===== src/rtl/cic_integrator_chain.sv =====
// Integrator section of a CIC decimator: N_STAGES pipelined wrap-around accumulators.
// Define CIC_INTEG_OVF_DETECT_EN to build the per-stage sticky overflow flags.
module cic_integrator_chain #(
  parameter int WIDTH_IN  = 8,
  parameter int WIDTH_ACC = 24,
  parameter int N_STAGES  = 3
) (
  input  logic                 clk,
  input  logic                 rstn,
  input  logic                 in_valid,
  input  logic [WIDTH_IN-1:0]  x,
  input  logic                 clr,
  output logic [WIDTH_ACC-1:0] y,
  output logic                 out_valid,
  output logic [N_STAGES-1:0]  overflow
);

  generate
    if (WIDTH_ACC < WIDTH_IN || N_STAGES < 1) begin : g_bad_params
      $error("cic_integrator_chain: need WIDTH_ACC >= WIDTH_IN and N_STAGES >= 1");
    end
  endgenerate

  logic [WIDTH_ACC-1:0] acc_q    [N_STAGES];
  logic [WIDTH_ACC-1:0] acc_d    [N_STAGES];
  logic [WIDTH_ACC-1:0] addend_s [N_STAGES];
  logic [WIDTH_ACC-1:0] sum_s    [N_STAGES];
  logic [WIDTH_ACC-1:0] x_ext_s;
  logic                 out_valid_q;
  logic                 out_valid_d;

  assign x_ext_s = WIDTH_ACC'($signed(x));

  // Each stage adds the pre-edge value of its predecessor, giving a true pipeline.
  for (genvar k = 0; k < N_STAGES; k++) begin : g_stage
    if (k == 0) begin : g_first
      assign addend_s[k] = x_ext_s;
    end else begin : g_next
      assign addend_s[k] = acc_q[k-1];
    end
    assign sum_s[k] = acc_q[k] + addend_s[k];
  end

  // Next-state for accumulators and output strobe; clr wins over in_valid.
  always_comb begin
    out_valid_d = 1'b0;
    for (int k = 0; k < N_STAGES; k++) begin
      acc_d[k] = acc_q[k];
    end
    if (clr) begin
      for (int k = 0; k < N_STAGES; k++) begin
        acc_d[k] = '0;
      end
      out_valid_d = 1'b0;
    end else if (in_valid) begin
      for (int k = 0; k < N_STAGES; k++) begin
        acc_d[k] = sum_s[k];
      end
      out_valid_d = 1'b1;
    end else begin
      out_valid_d = 1'b0;
    end
  end

  // Accumulator and strobe registers.
  always_ff @(posedge clk or negedge rstn) begin
    if (!rstn) begin
      for (int k = 0; k < N_STAGES; k++) begin
        acc_q[k] <= '0;
      end
      out_valid_q <= 1'b0;
    end else begin
      for (int k = 0; k < N_STAGES; k++) begin
        acc_q[k] <= acc_d[k];
      end
      out_valid_q <= out_valid_d;
    end
  end

  assign y         = acc_q[N_STAGES-1];
  assign out_valid = out_valid_q;

`ifdef CIC_INTEG_OVF_DETECT_EN
  logic [N_STAGES-1:0] ovf_s;
  logic [N_STAGES-1:0] ovf_q;
  logic [N_STAGES-1:0] ovf_d;

  // Signed overflow: addends agree in sign but the truncated sum does not.
  for (genvar k = 0; k < N_STAGES; k++) begin : g_ovf
    assign ovf_s[k] = (acc_q[k][WIDTH_ACC-1] == addend_s[k][WIDTH_ACC-1]) &&
                      (sum_s[k][WIDTH_ACC-1] != acc_q[k][WIDTH_ACC-1]);
  end

  // Sticky flag update, cleared together with the accumulators.
  always_comb begin
    ovf_d = ovf_q;
    if (clr) begin
      ovf_d = '0;
    end else if (in_valid) begin
      ovf_d = ovf_q | ovf_s;
    end else begin
      ovf_d = ovf_q;
    end
  end

  // Sticky flag register.
  always_ff @(posedge clk or negedge rstn) begin
    if (!rstn) begin
      ovf_q <= '0;
    end else begin
      ovf_q <= ovf_d;
    end
  end

  assign overflow = ovf_q;
`else
  assign overflow = '0;
`endif

endmodule


===== config.mk =====
export PLATFORM = asap7
export DESIGN_NAME = cic_integrator_chain
export DESIGN_NICKNAME = d
export VERILOG_FILES = /design/src/rtl/cic_integrator_chain.sv
export SDC_FILE = /design/constraint.sdc
export NUM_CORES = 1
export LEC_CHECK = 0
export ABC_AREA = 0
export BUFFER_PORTS_ARGS = -buffer_cell BUFx2_ASAP7_75t_R
export CAP_MARGIN = 5
export CORE_AREA = 1 1 16.8 24.9
export CORNER = TC
export CTS_CLUSTER_SIZE = 12
export DETAILED_ROUTE_END_ITERATION = 8
export DIE_AREA = 0 0 17.8 25.9
export PLACE_DENSITY = 0.54
export SYNTH_ARGS = -nofsm -noshare
export SYNTH_HDL_FRONTEND = slang
export SYNTH_SLANG_ARGS = --single-unit

===== constraint.sdc =====
# times in ps, capacitances in fF
create_clock -name clk -period 420 [get_ports clk]
set_input_delay 84 -clock clk [delete_from_list [all_inputs] [get_ports clk]]
set_output_delay 84 -clock clk [all_outputs]
set_load 0.5 [all_outputs]

# After elaboration in Yosys (flattened, before gate mapping)
# Index checks and enable logic that the tools add are counted.
# op_classes
n_addsub	3
muxes	4
n_reduce_logical	1
# ops
op	count
$mux 72	2
$add 24x24->24	3
$mux 1	2
$reduce_bool 2->1	1
# word_totals
regBits	73
in_bits	12
out_inout_bits	28

# Depth between registers and ports, before layout
# Gate-level depths: netlist of run 1.
# logic_depth
depth_word	3
depth_mapped	11

# Worst setup path after synthesis of run 1
# OpenSTA, ideal clock, no wires.
# synth_path
path_kind	input to register
startpoint	input port x[7]
endpoint	register acc_q[67] (netlist bit)
t_arrival_ps	352.3
required_ps	394.2
path_slack_ps	41.9
path_stages	10
cell_sequence	BUFx3 > INVx2 > BUFx2 > NOR2x1 > OR4x1 > AO211x2 > OA211x2 > OR5x1 > AND3x1 > OAI21x1
# synth_via
elab_chain_len	3
# synth_rtl
element	line_no	rtl
from (decl)	11	input logic [WIDTH_IN-1:0] x,
$add 24x24->24	41	assign sum_s[k] = acc_q[k] + addend_s[k];
$mux 72	55	end else if (in_valid) begin
$mux 72	50	if (clr) begin
to (signal, indexed assignment)	74	acc_q[k] <= acc_d[k];
to (decl)	24	logic [WIDTH_ACC-1:0] acc_q [N_STAGES];
# Every way passes these cells. The select of a mux whose other input is x is not followed.
# A chain may end at the register's enable or synchronous reset.

# Final worst setup path of run 1
# layout_path
startpoint	register acc_q[49] (netlist bit)
endpoint	register acc_q[44] (netlist bit)
# layout_via
elab_chain_len	3
# layout_rtl
element	line_no
$add 24x24->24	41
$mux 72	55
$mux 72	50
# Every way passes these cells. The select of a mux whose other input is x is not followed.

==> results by group, run 1 <==
Outcome
  • Status: complete, no violations

Logic synthesis
  • Mapped Cells: approximately 1100
  • Main combinational cell family by area after synthesis: simple AND/OR/NAND/NOR gates
  • Synth unique cells: 45
  • Compound-Gate Fraction of Synth Area: 0.243
  • Ys async rst share: 1.00
  • Synth Register Bits: 73
  • Main synth FF type: DFFASRHQNx1
  • Ranking of synthesized cells by area: DFFASRHQNx1 21%, BUFx2 5.9%, XOR2x2 5.6%
  • Syn_area_per_cell: between 0.1 and 0.15 µm²
  • Post-synth top area cell: DFFASRHQNx1
  • Xor-xnor portion of the synthesized cell area: 0.111
  • Area share of and/or/nand/nor cells after synthesis: 0.289
  • Register area share after synthesis: 0.214
  • Yosys top cell area share: 0.214
  • Yosys warns: 1
  • Post-synthesis adder-cell area fraction: 0.0434
  • Synthesized area: approximately 130 µm²

Place
  • Gpl congestion: about 0.57
  • Port bufs: 36
  • Placed Instances: 1300
  • DPL Wire Length: 2.49 mm

Critical path
  • Startpoint Class: register
  • Worst path arrival time: approximately 450 ps
  • Data required, critical path: approximately 470 ps
  • Critical path class: reg2reg
  • Reg2reg setup slack: approximately 25 ps
  • Worst-path fanout max: 6
  • Worst Setup End Kind: register

Timing
  • RSZ-0062 raised after global routing: false
  • Tightest Pin Transition: between 100 and 150 ps
  • Setup_tns: 0 ps
  • Clk_skew: 3.41 ps
  • Fin Hold WS: 43.3 ps
  • FMAX: 2.53 GHz
  • Slew headroom: 0.538
  • Hold Fails Final Rpt: 0
  • Endpoints failing setup: 0
  • Post-route clock period utilization: 0.940
  • Minimum clock period: 395 ps
  • Final slew viol count: 0

Floorplanning
  • Die area: 461 µm²
  • Chip Width: 17.8 µm
  • Number of placement rows: 88
  • I/O pin total: 40
  • Core Region: approximately 370 µm²
  • Effective utilization at floorplan: 0.345
  • Die Ht: ~26 µm

Drt
  • DRT Pass-1 Iters: 4
  • Detailed Route WL: about 3.2 mm
  • Post-detailed-route wirelength per cell: 2.43 µm
  • Via-to-Cell Ratio: 7.49
  • Antenna viol nets, final: 0
  • Initial DRC count: about 230
  • Via count: a little under 10000
  • Drt drc: 0

Layout
  • Non-Filler Instances: 1316
  • Area Overhead vs Synth: 7.71%
  • Util after Layout: 0.371
  • Layout cell share with drive strength beyond 1: 0.380
  • Fin nets: between 1000 and 1500
  • Antenna fix cells: 0

Pwr
  • Cell leakage power: 0.120 µW
  • Net Sw Power: between 300 and 400 µW
  • Clock power frac: 0.244
  • Net Sw Frac: 0.437
  • Cell internal pwr: ~450 µW
  • Power per Cell Area: approximately 5800 nW/µm²
  • Worst IR Drop VDD: ~1.7 mV
  • Seq pwr share: 0.263
  • Total power: 805 µW
  • Comb pwr share: 0.493

GRT
  • Total gr overflow: 0
  • GRT Util Overall: 0.0835
  • Number of global-route vias before repair: a little over 9000
  • Largest net degree at the start of global routing: 50
  • Global-route wire length before repair: 4.89 mm

Clock tree
  • CTS Sinks: 73
  • Clock root buffer: BUFx8
  • CTS tree: done
  • CTS Buf Count: 9
  • CTS Hold Bufs: 0
  • Clock latency on the worst-skew pair: ~58 ps
  • CTS clk-pin slew, worst paths: about 18 ps
  • # Post-CTS Setup Buffers: 0
  • Bufs on Longest Clock Path: 2
  • Post_cts resized: 0
  • CTS H-tree lvls: 3

Min path
  • Hold Crit Class: in2async

Run
  • MaxCap Viol Count: 0
-- power by group through the flow --
stage | Sequential, µW | Combinational [µW] | Clock, µW
floorplan | 185 | 373 | 0
global placement | 215 | 395 | 0
detailed placement | 216 | 396 | 0
CTS | 212 | 397 | 200
global route | 214 | 415 | 208
finish | 211 | 397 | 197
-- final cells by class --
class / instances / area (µm²)
Clock buffer: 11 / 1.98
Clock inverter: 5 / 0.744
Fill cell: 1961 / 236
Inverter: 85 / 3.76
Multi-Input combinational cell: 799 / 88.6
Sequential cell: 73 / 27.7
Tap cell: 176 / 5.13
Tie cell: 76 / 3.32
Timing Repair Buffer: 91 / 7.84
-- registers in the layout, summed over array words and instances (netlist names) --
signal	cells
out_valid	1
acc_q	48
y	24
-- through the flow --
| step | setup slack, ps | area [µm²] |
|---|---|---|
| after global routing | 9.81 | 139 |
| after detailed placement | 28.9 | 136 |
| final | 25.1 | 139 |
| after floorplan | 41.9 | 132 |
| after global placement | 31.7 | 136 |
| after CTS | 24.8 | 139 |
-- kinds of logic after synthesis --
group / Yosys count
other: 2
AO/OA/AOI/OAI: 270
flip-flops: 73
buffers and inverters: 203
AND/OR/NAND/NOR: 399
adder cells (fa/ha/maj): 41
XOR/XNOR: 89
-- worst max-delay path, cell delays in order, from the launching register on --
cell and delay (ps):
DFFASRHQNx1 92, FAx1 49, INVx1 21, AO221x1 36, AO21x1 26, AND3x2 25, OA21x2 28, OR4x1 46
AND5x1 31, OR4x1 35
-- layout by cell type, fill, tap and decap left out, drive strengths merged, types with 2 or more instances in the layout --
cell type / count
OA222: 2
AO221: 7
INV: 89
OR5: 8
NAND3: 6
AOI21: 53
AO211: 3
OAI21: 26
BUF: 102
AO22: 3
AO21: 51
DFFASRHQN: 73
OA211: 28
XNOR2: 44
NOR2: 30
AOI211: 10
OR3: 54
MAJ: 38
XOR2: 45
TIEHI: 73
OR2: 41
AOI22: 2
NAND2: 60
NOR3: 4
OAI22: 8
OR4: 26
TIELO: 3
OA21: 63
AO32: 5
OA22: 2
OA31: 4
FA: 3
AND3: 66
AND4: 27
AND5: 22
AND2: 55
-- synth_stat cells, types with 10 or more instances --
cell type	number
AND2x2	55
AND3x1	65
AND4x1	27
AND5x1	22
AO21x1	51
AOI211x1	10
AOI21x1	53
BUFx2	105
DFFASRHQNx1	73
INVx1	83
MAJx2	38
NAND2x1	60
NOR2x1	30
OA211x2	28
OA21x2	63
OAI21x1	26
OR2x2	41
OR3x1	54
OR4x1	26
XNOR2x2	39
XOR2x2	45
-- metal layers --
layer / wire length, µm / track usage / up-vias
M7: 0 / 0 / -
M6: 0 / 0 / 0
M5: 49 / 0.0197 / 0
M4: 161 / 0.0126 / 40
M3: 1860 / 0.202 / 363
M2: 1130 / 0.164 / 5666
M1: - / - / 3785
-- worst paths after layout --
path / startpoint / endpoint / cells past startpoint
setup reg to reg: acc_q[49]$_DFFE_PN0P_ / acc_q[44]$_DFFE_PN0P_ / 9
hold / removal: rstn / acc_q[63]$_DFFE_PN0P_ / 1
hold reg to reg: y[10]$_DFFE_PN0P_ / y[10]$_DFFE_PN0P_ / 2
max in group asynchronous: rstn / y[8]$_DFFE_PN0P_ / 2
min in group clk: x[0] / acc_q[48]$_DFFE_PN0P_ / 3
setup / recovery: acc_q[49]$_DFFE_PN0P_ / acc_q[44]$_DFFE_PN0P_ / 9
Note: power is estimated with default switching activity, not from simulation.
==> run 2: changes to the inputs <==
--- a/config.mk
+++ b/config.mk
@@ -14,6 +14,7 @@
 export DETAILED_ROUTE_END_ITERATION = 8
 export DIE_AREA = 0 0 17.8 25.9
 export PLACE_DENSITY = 0.54
+export SETUP_SLACK_MARGIN = 50.0
 export SYNTH_ARGS = -nofsm -noshare
 export SYNTH_HDL_FRONTEND = slang
 export SYNTH_SLANG_ARGS = --single-unit
==> results by group, run 2 (synthesized netlist as in run 1, its figures left out) <==
Outcome
  • Status: complete, no violations

Drt
  • Via-to-Cell Ratio: 7.34 (-2.0%)
  • Wl on M2: 1.14 mm (+1.2%)
  • M4 WL post-DR: 146 µm (-9.3%)
  • DRT Pass-1 Iters: 5 (+1)
  • Drt drc: 0 (unchanged)
  • M3 wire length: 1.88 mm (+1.1%)
  • Via count: 10000 (+1.6%)
  • Initial DRC count: 199 (-12%)
  • Detailed Route WL: 3.22 mm (+0.50%)
  • Antenna viol nets, final: 0 (unchanged)
  • Top sig layer: M5
  • Post-detailed-route wirelength per cell: 2.36 µm (-3.0%)

Layout
  • Commonest non-fill, non-tap cells in the layout: 91 x BUFx3, 80 x INVx1, 73 x DFFASRHQNx1, 73 x TIEHIx1
  • Final Cell Area: 144 µm² (+3.5%)
  • Area Overhead vs Synth: 11.5%
  • Most flops, register: acc_q
  • Max reg flops: 48 (unchanged)
  • Antenna fix cells: 0 (unchanged)
  • Filler cell count: 1933 (-1.4%)
  • Fin nets: 1198 (+4.2%)
  • Layout cell share with drive strength beyond 1: 0.413 (+0.0335)
  • Most common cell after layout, fill and taps aside: BUFx3

Timing
  • FMAX: 2.61 GHz (+3.1%)
  • Slew headroom: 0.421 (-0.117)
  • Tightest Pin Transition: 185 ps (+37.4 ps)
  • Hold Fails Final Rpt: 0 (unchanged)
  • Minimum clock period: 383 ps (-11.8 ps)
  • RSZ-0062 raised after global routing: true
  • Final slew viol count: 0 (unchanged)
  • Clk_skew: 3.47 ps (+0.0613 ps)
  • Endpoints failing setup: 0 (unchanged)
  • Setup_tns: 0 ps (unchanged)
  • Post-route clock period utilization: 0.912 (-0.0282)
  • Worst setup margin: 36.9 ps (+11.8 ps)

Pwr
  • Worst IR Drop VDD: 1.93 mV (+12%)
  • Cell leakage power: 0.130 µW (+8.2%)
  • Power per Cell Area: 5620 nW/µm² (-2.8%)
  • Total power: 810 µW (+0.61%)

Floorplanning
  • Effective utilization at floorplan: 0.345 (unchanged)
  • Die Ht: 25.9 µm (unchanged)
  • I/O pin total: 40 (unchanged)
  • Number of placement rows: 88 (unchanged)
  • Core Region: 375 µm² (unchanged)
  • Die area: 461 µm² (unchanged)
  • Chip Width: 17.8 µm (unchanged)

Critical path
  • Reg2reg setup slack: 37 ps (+12 ps)
  • CP max-delay cell: DFFASRHQNx1
  • Worst-path fanout max: 4 (-2)
  • Critical path class: reg2reg
  • Worst-path cell chain: OR2x2, FAx1, INVx1, MAJx2, OA21x2, OR5x1, AO21x1, NAND2x1, AND4x1, OR4x1
  • Worst Setup End Kind: register
  • Max stage delay on crit path: 73 ps (-19 ps)
  • Worst path arrival time: 423 ps (-23 ps)
  • Startpoint Class: register
  • Data required, critical path: 460 ps (-11 ps)

GRT
  • Total gr overflow: 0 (unchanged)
  • Number of global-route vias before repair: 9043 (-1.2%)
  • Global-route wire length before repair: 4.87 mm (-0.45%)
  • Largest net degree at the start of global routing: 74 (+48%)
  • GRT Util Overall: 0.0833 (-0.000166)

Place
  • Dpl ws: 25.8 ps (-3.11 ps)
  • DPL Wire Length: 2.46 mm (-1.0%)
  • Port bufs: 36 (unchanged)
  • Area post-placement: 136 µm² (unchanged)
  • Gpl congestion: 0.581 (+2.2%)

Clock tree
  • Clock root buffer: BUFx8
  • Bufs on Longest Clock Path: 2 (unchanged)
  • CTS Sinks: 73 (unchanged)
  • Clock latency on the worst-skew pair: 57 ps (about the same)
  • CTS Buf Count: 9 (unchanged)
  • CTS tree: done
  • CTS clk-pin slew, worst paths: 17 ps (about the same)
  • CTS Hold Bufs: 0 (unchanged)
  • CTS H-tree lvls: 3 (unchanged)

Min path
  • Hold Crit Class: in2async

Run
  • MaxCap Viol Count: 0 (unchanged)
[run 2: worst max-delay path, delay by kind of cell (launching register included)]
family / cells / cell delay (ps)
flip-flops: 1 / 73
AO/OA/AOI/OAI: 2 / 59
AND/OR/NAND/NOR: 5 / 158
adder cells (fa/ha/maj): 2 / 60
buffers and inverters: 1 / 14
[run 2: final timing paths]
| path | startpoint | endpoint | cells past startpoint |
|---|---|---|---|
| setup reg to reg | acc_q[24]$_DFFE_PN0P_ | y[20]$_DFFE_PN0P_ | 10 |
| max in group asynchronous | rstn | y[6]$_DFFE_PN0P_ | 2 |
| hold / removal | rstn | acc_q[65]$_DFFE_PN0P_ | 2 |
| setup / recovery | acc_q[24]$_DFFE_PN0P_ | y[20]$_DFFE_PN0P_ | 10 |
| hold reg to reg | acc_q[29]$_DFFE_PN0P_ | acc_q[29]$_DFFE_PN0P_ | 2 |
| min in group clk | x[0] | acc_q[48]$_DFFE_PN0P_ | 3 |
[run 2: repair_timing]
item                                    CTS  global route
endpoints found under the setup margin   26            32
resized for setup                         2            13
setup buffers                            27            19
pin swaps                                17            35
[run 2: layout make-up]
class	instances	area [µm²]	area share
multi-input cells	799	89.2	0.620
flip-flops and latches	73	27.7	0.192
repair buffers	139	12.3	0.0857
well taps	176	5.13	0.0356
inverters	85	3.82	0.0265
tie cells	76	3.32	0.0231
clock buffers	11	1.85	0.0129
clock inverters	5	0.656	0.00456
[run 2: report_power, final]
| group | switching, µW | total (µW) | internal (µW) |
|---|---|---|---|
| logic | 222 | 426 | 204 |
| registers | 38.9 | 202 | 164 |
| clock network | 89.6 | 181 | 91.3 |
[run 2: metrics by stage]
step / instances / hold WS (ps) / util
after floorplan: 1151 / 62.8 / -
after global placement: 1302 / 83.2 / 0.364
after detailed placement: 1302 / 84.5 / 0.364
after CTS: 1345 / 53.7 / 0.378
after global routing: 1364 / 51.2 / 0.384
final: 1364 / 52.4 / 0.384
[run 2: layer usage]
| metal | global-route usage | up-vias |
|---|---|---|
| M4 | 0.0129 | 41 |
| M3 | 0.203 | 352 |
| M5 | 0.0173 | 0 |
| M6 | 0 | 0 |
| M1 | - | 3880 |
| M2 | 0.163 | 5740 |
| M7 | 0 | - |
==> run 3: changes to the inputs <==
--- a/config.mk
+++ b/config.mk
@@ -13,7 +13,7 @@
 export CTS_CLUSTER_SIZE = 12
 export DETAILED_ROUTE_END_ITERATION = 8
 export DIE_AREA = 0 0 17.8 25.9
-export PLACE_DENSITY = 0.54
+export PLACE_DENSITY = 0.56
 export SETUP_SLACK_MARGIN = 50.0
 export SYNTH_ARGS = -nofsm -noshare
 export SYNTH_HDL_FRONTEND = slang
==> constraint.sdc (replaced) <==
# times in ps, capacitances in fF
create_clock -name clk -period 340 [get_ports clk]
set_input_delay 68 -clock clk [delete_from_list [all_inputs] [get_ports clk]]
set_output_delay 68 -clock clk [all_outputs]
set_load 0.5 [all_outputs]
==> results by group, run 3 (synthesized netlist as in run 1, its figures left out) <==
Outcome
  • Status: finished with violations
  • Violated checks: negative setup slack

Floorplanning
  • Chip Width: 17.8 µm (unchanged)
  • Core Region: 375 µm² (unchanged)
  • Number of placement rows: 88 (unchanged)
  • Die Ht: 25.9 µm (unchanged)
  • I/O pin total: 40 (unchanged)
  • Die area: 461 µm² (unchanged)
  • Effective utilization at floorplan: 0.345 (unchanged)

Pwr
  • Worst IR Drop VDD: 2.38 mV (+23%)
  • Cell leakage power: 0.153 µW (+18%)
  • Power per Cell Area: 6890 nW/µm² (+23%)

GRT
  • Total gr overflow: 0 (unchanged)
  • GRT Util Overall: 0.0869 (+0.00363)
  • M2 Track Usage GR: 0.168 (+0.00418)
  • Global-route wire length before repair: 5.10 mm (+4.7%)
  • Grt M4 use: 0.0144 (+0.00151)
  • GRT Max-Usage Layer: M3
  • Number of global-route vias before repair: 9884 (+9.3%)
  • Largest net degree at the start of global routing: 41 (-45%)
  • M3 usage: 0.212 (+0.00876)

Timing
  • Fin Hold WS: 16.0 ps (-36.4 ps)
  • Tightest Pin Transition: 134 ps (-51.2 ps)
  • Final slew viol count: 0 (unchanged)
  • Minimum clock period: 365 ps (-17.7 ps)
  • Endpoints failing setup: 45 (+45)
  • Post-route clock period utilization: 1.07 (+0.163)
  • Worst setup margin: -25.4 ps (-62.3 ps)
  • Clk_skew: 4.35 ps (+0.883 ps)
  • Hold Fails Final Rpt: 0 (unchanged)
  • Setup_tns: -592 ps (-592 ps)
  • Slew headroom: 0.581 (+0.160)
  • FMAX: 2.74 GHz (+4.8%)
  • RSZ-0062 raised after global routing: true

Drt
  • Via count: 10500 (+4.8%)
  • Initial DRC count: 204 (+2.5%)
  • DRT Pass-1 Iters: 4 (-1)
  • Via-to-Cell Ratio: 7.13 (-2.9%)
  • Drt drc: 0 (unchanged)
  • Antenna viol nets, final: 0 (unchanged)
  • Detailed Route WL: 3.30 mm (+2.7%)
  • Post-detailed-route wirelength per cell: 2.25 µm (-4.8%)

Clock tree
  • CTS Sinks: 73 (unchanged)
  • CTS clk-pin slew, worst paths: 18 ps (about the same)
  • CTS H-tree lvls: 3 (unchanged)
  • Clock latency on the worst-skew pair: 59 ps (+2 ps)
  • CTS tree: done
  • Clock root buffer: BUFx8
  • CTS Hold Bufs: 0 (unchanged)
  • CTS Buf Count: 9 (unchanged)
  • Bufs on Longest Clock Path: 2 (unchanged)

Layout
  • Fin nets: 1305 (+8.9%)
  • Area Overhead vs Synth: 20.8%
  • Util after Layout: 0.416 (+0.0319)
  • Most flops, register: acc_q
  • Final Cell Area: 156 µm² (+8.3%)
  • Antenna fix cells: 0 (unchanged)
  • Most common cell after layout, fill and taps aside: BUFx3
  • Layout cell share with drive strength beyond 1: 0.467 (+0.0539)
  • Non-Filler Instances: 1471 (+7.8%)
  • Max reg flops: 48 (unchanged)
  • Commonest non-fill, non-tap cells in the layout: 167 x BUFx3, 79 x INVx1, 73 x DFFASRHQNx1, 73 x TIEHIx1, 63 x OA21x2

Critical path
  • Startpoint Class: register
  • Reg2reg path depth: 11 (+1)
  • Worst-path fanout max: 3 (-1)
  • Worst Setup End Kind: register
  • Worst path arrival time: 407 ps (-17 ps)
  • Critical path class: reg2reg
  • Data required, critical path: 381 ps (-79 ps)

Place
  • Area post-placement: 150 µm² (+10%)
  • DPL Wire Length: 2.61 mm (+6.2%)
  • Gpl congestion: 0.590 (+1.5%)
  • Port bufs: 36 (unchanged)
  • Placed Instances: 1437 (+10%)

Min path
  • Hold Crit Class: in2async

Run
  • MaxCap Viol Count: 0 (unchanged)
run 3: path summary, 6_finish.rpt:
kind,start,endpoint,slack (ps)
worst max register to register,acc_q[48]$_DFFE_PN0P_,acc_q[44]$_DFFE_PN0P_,-25
worst min register to register,acc_q[29]$_DFFE_PN0P_,acc_q[29]$_DFFE_PN0P_,75
worst max-delay path,acc_q[48]$_DFFE_PN0P_,acc_q[44]$_DFFE_PN0P_,-25
max in group asynchronous,rstn,y[21]$_DFFE_PN0P_,220
min in group clk,clr,acc_q[70]$_DFFE_PN0P_,57
worst min-delay path,rstn,acc_q[70]$_DFFE_PN0P_,16
run 3: per-stage QoR:
step / setup slack [ps] / power (µW)
after floorplan: -34.7 / 693
after global placement: -30.1 / 830
after detailed placement: -35.4 / 834
after CTS: -27.4 / 1070
after global routing: -32.4 / 1120
final: -25.4 / 1070
run 3: timing repair:
action | 4_1_cts | 5_1_grt
setup buffers | 14 | 4
endpoints found under the setup margin | 59 | 60
pin swaps | 82 | 54
resized for setup | 22 | 4
run 3: layout make-up:
| class | instances | area (µm²) |
|---|---|---|
| sequential | 73 | 27.7 |
| clock buffer | 9 | 1.57 |
| tie | 76 | 3.32 |
| inverter | 85 | 3.82 |
| fill | 1958 | 219 |
| clock inverter | 7 | 1.20 |
| tap | 176 | 5.13 |
| multi-input combinational | 799 | 89.8 |
| timing repair buffer | 246 | 23.5 |
run 3: worst max-delay path, cell delays in order, from the launching register on:
cell and delay [ps]:
DFFASRHQNx1 68, OR2x2 32, FAx1 26, INVx1 19
AO221x1 35, AO21x1 25, AND3x2 20, OA21x2 26
OR4x1 45, BUFx3 23, AOI21x1 11, OR4x1 17
run 3: metal layers:
metal  up-vias  wire, µm  share of wire
M6           0         0              0
M3         341      1930           0.58
M4          49       151          0.046
M7           -         0              0
M2        6008      1150           0.35
M1        4092         -              -
M5           0        69          0.021
run 3: where the power goes:
group          leakage [µW]  switching (µW)  internal (µW)  total [µW]
registers            0.0108            33.6            202         235
clock network       0.00312             125            104         229
logic                 0.139             304            306         610
total                 0.153             463            612        1070
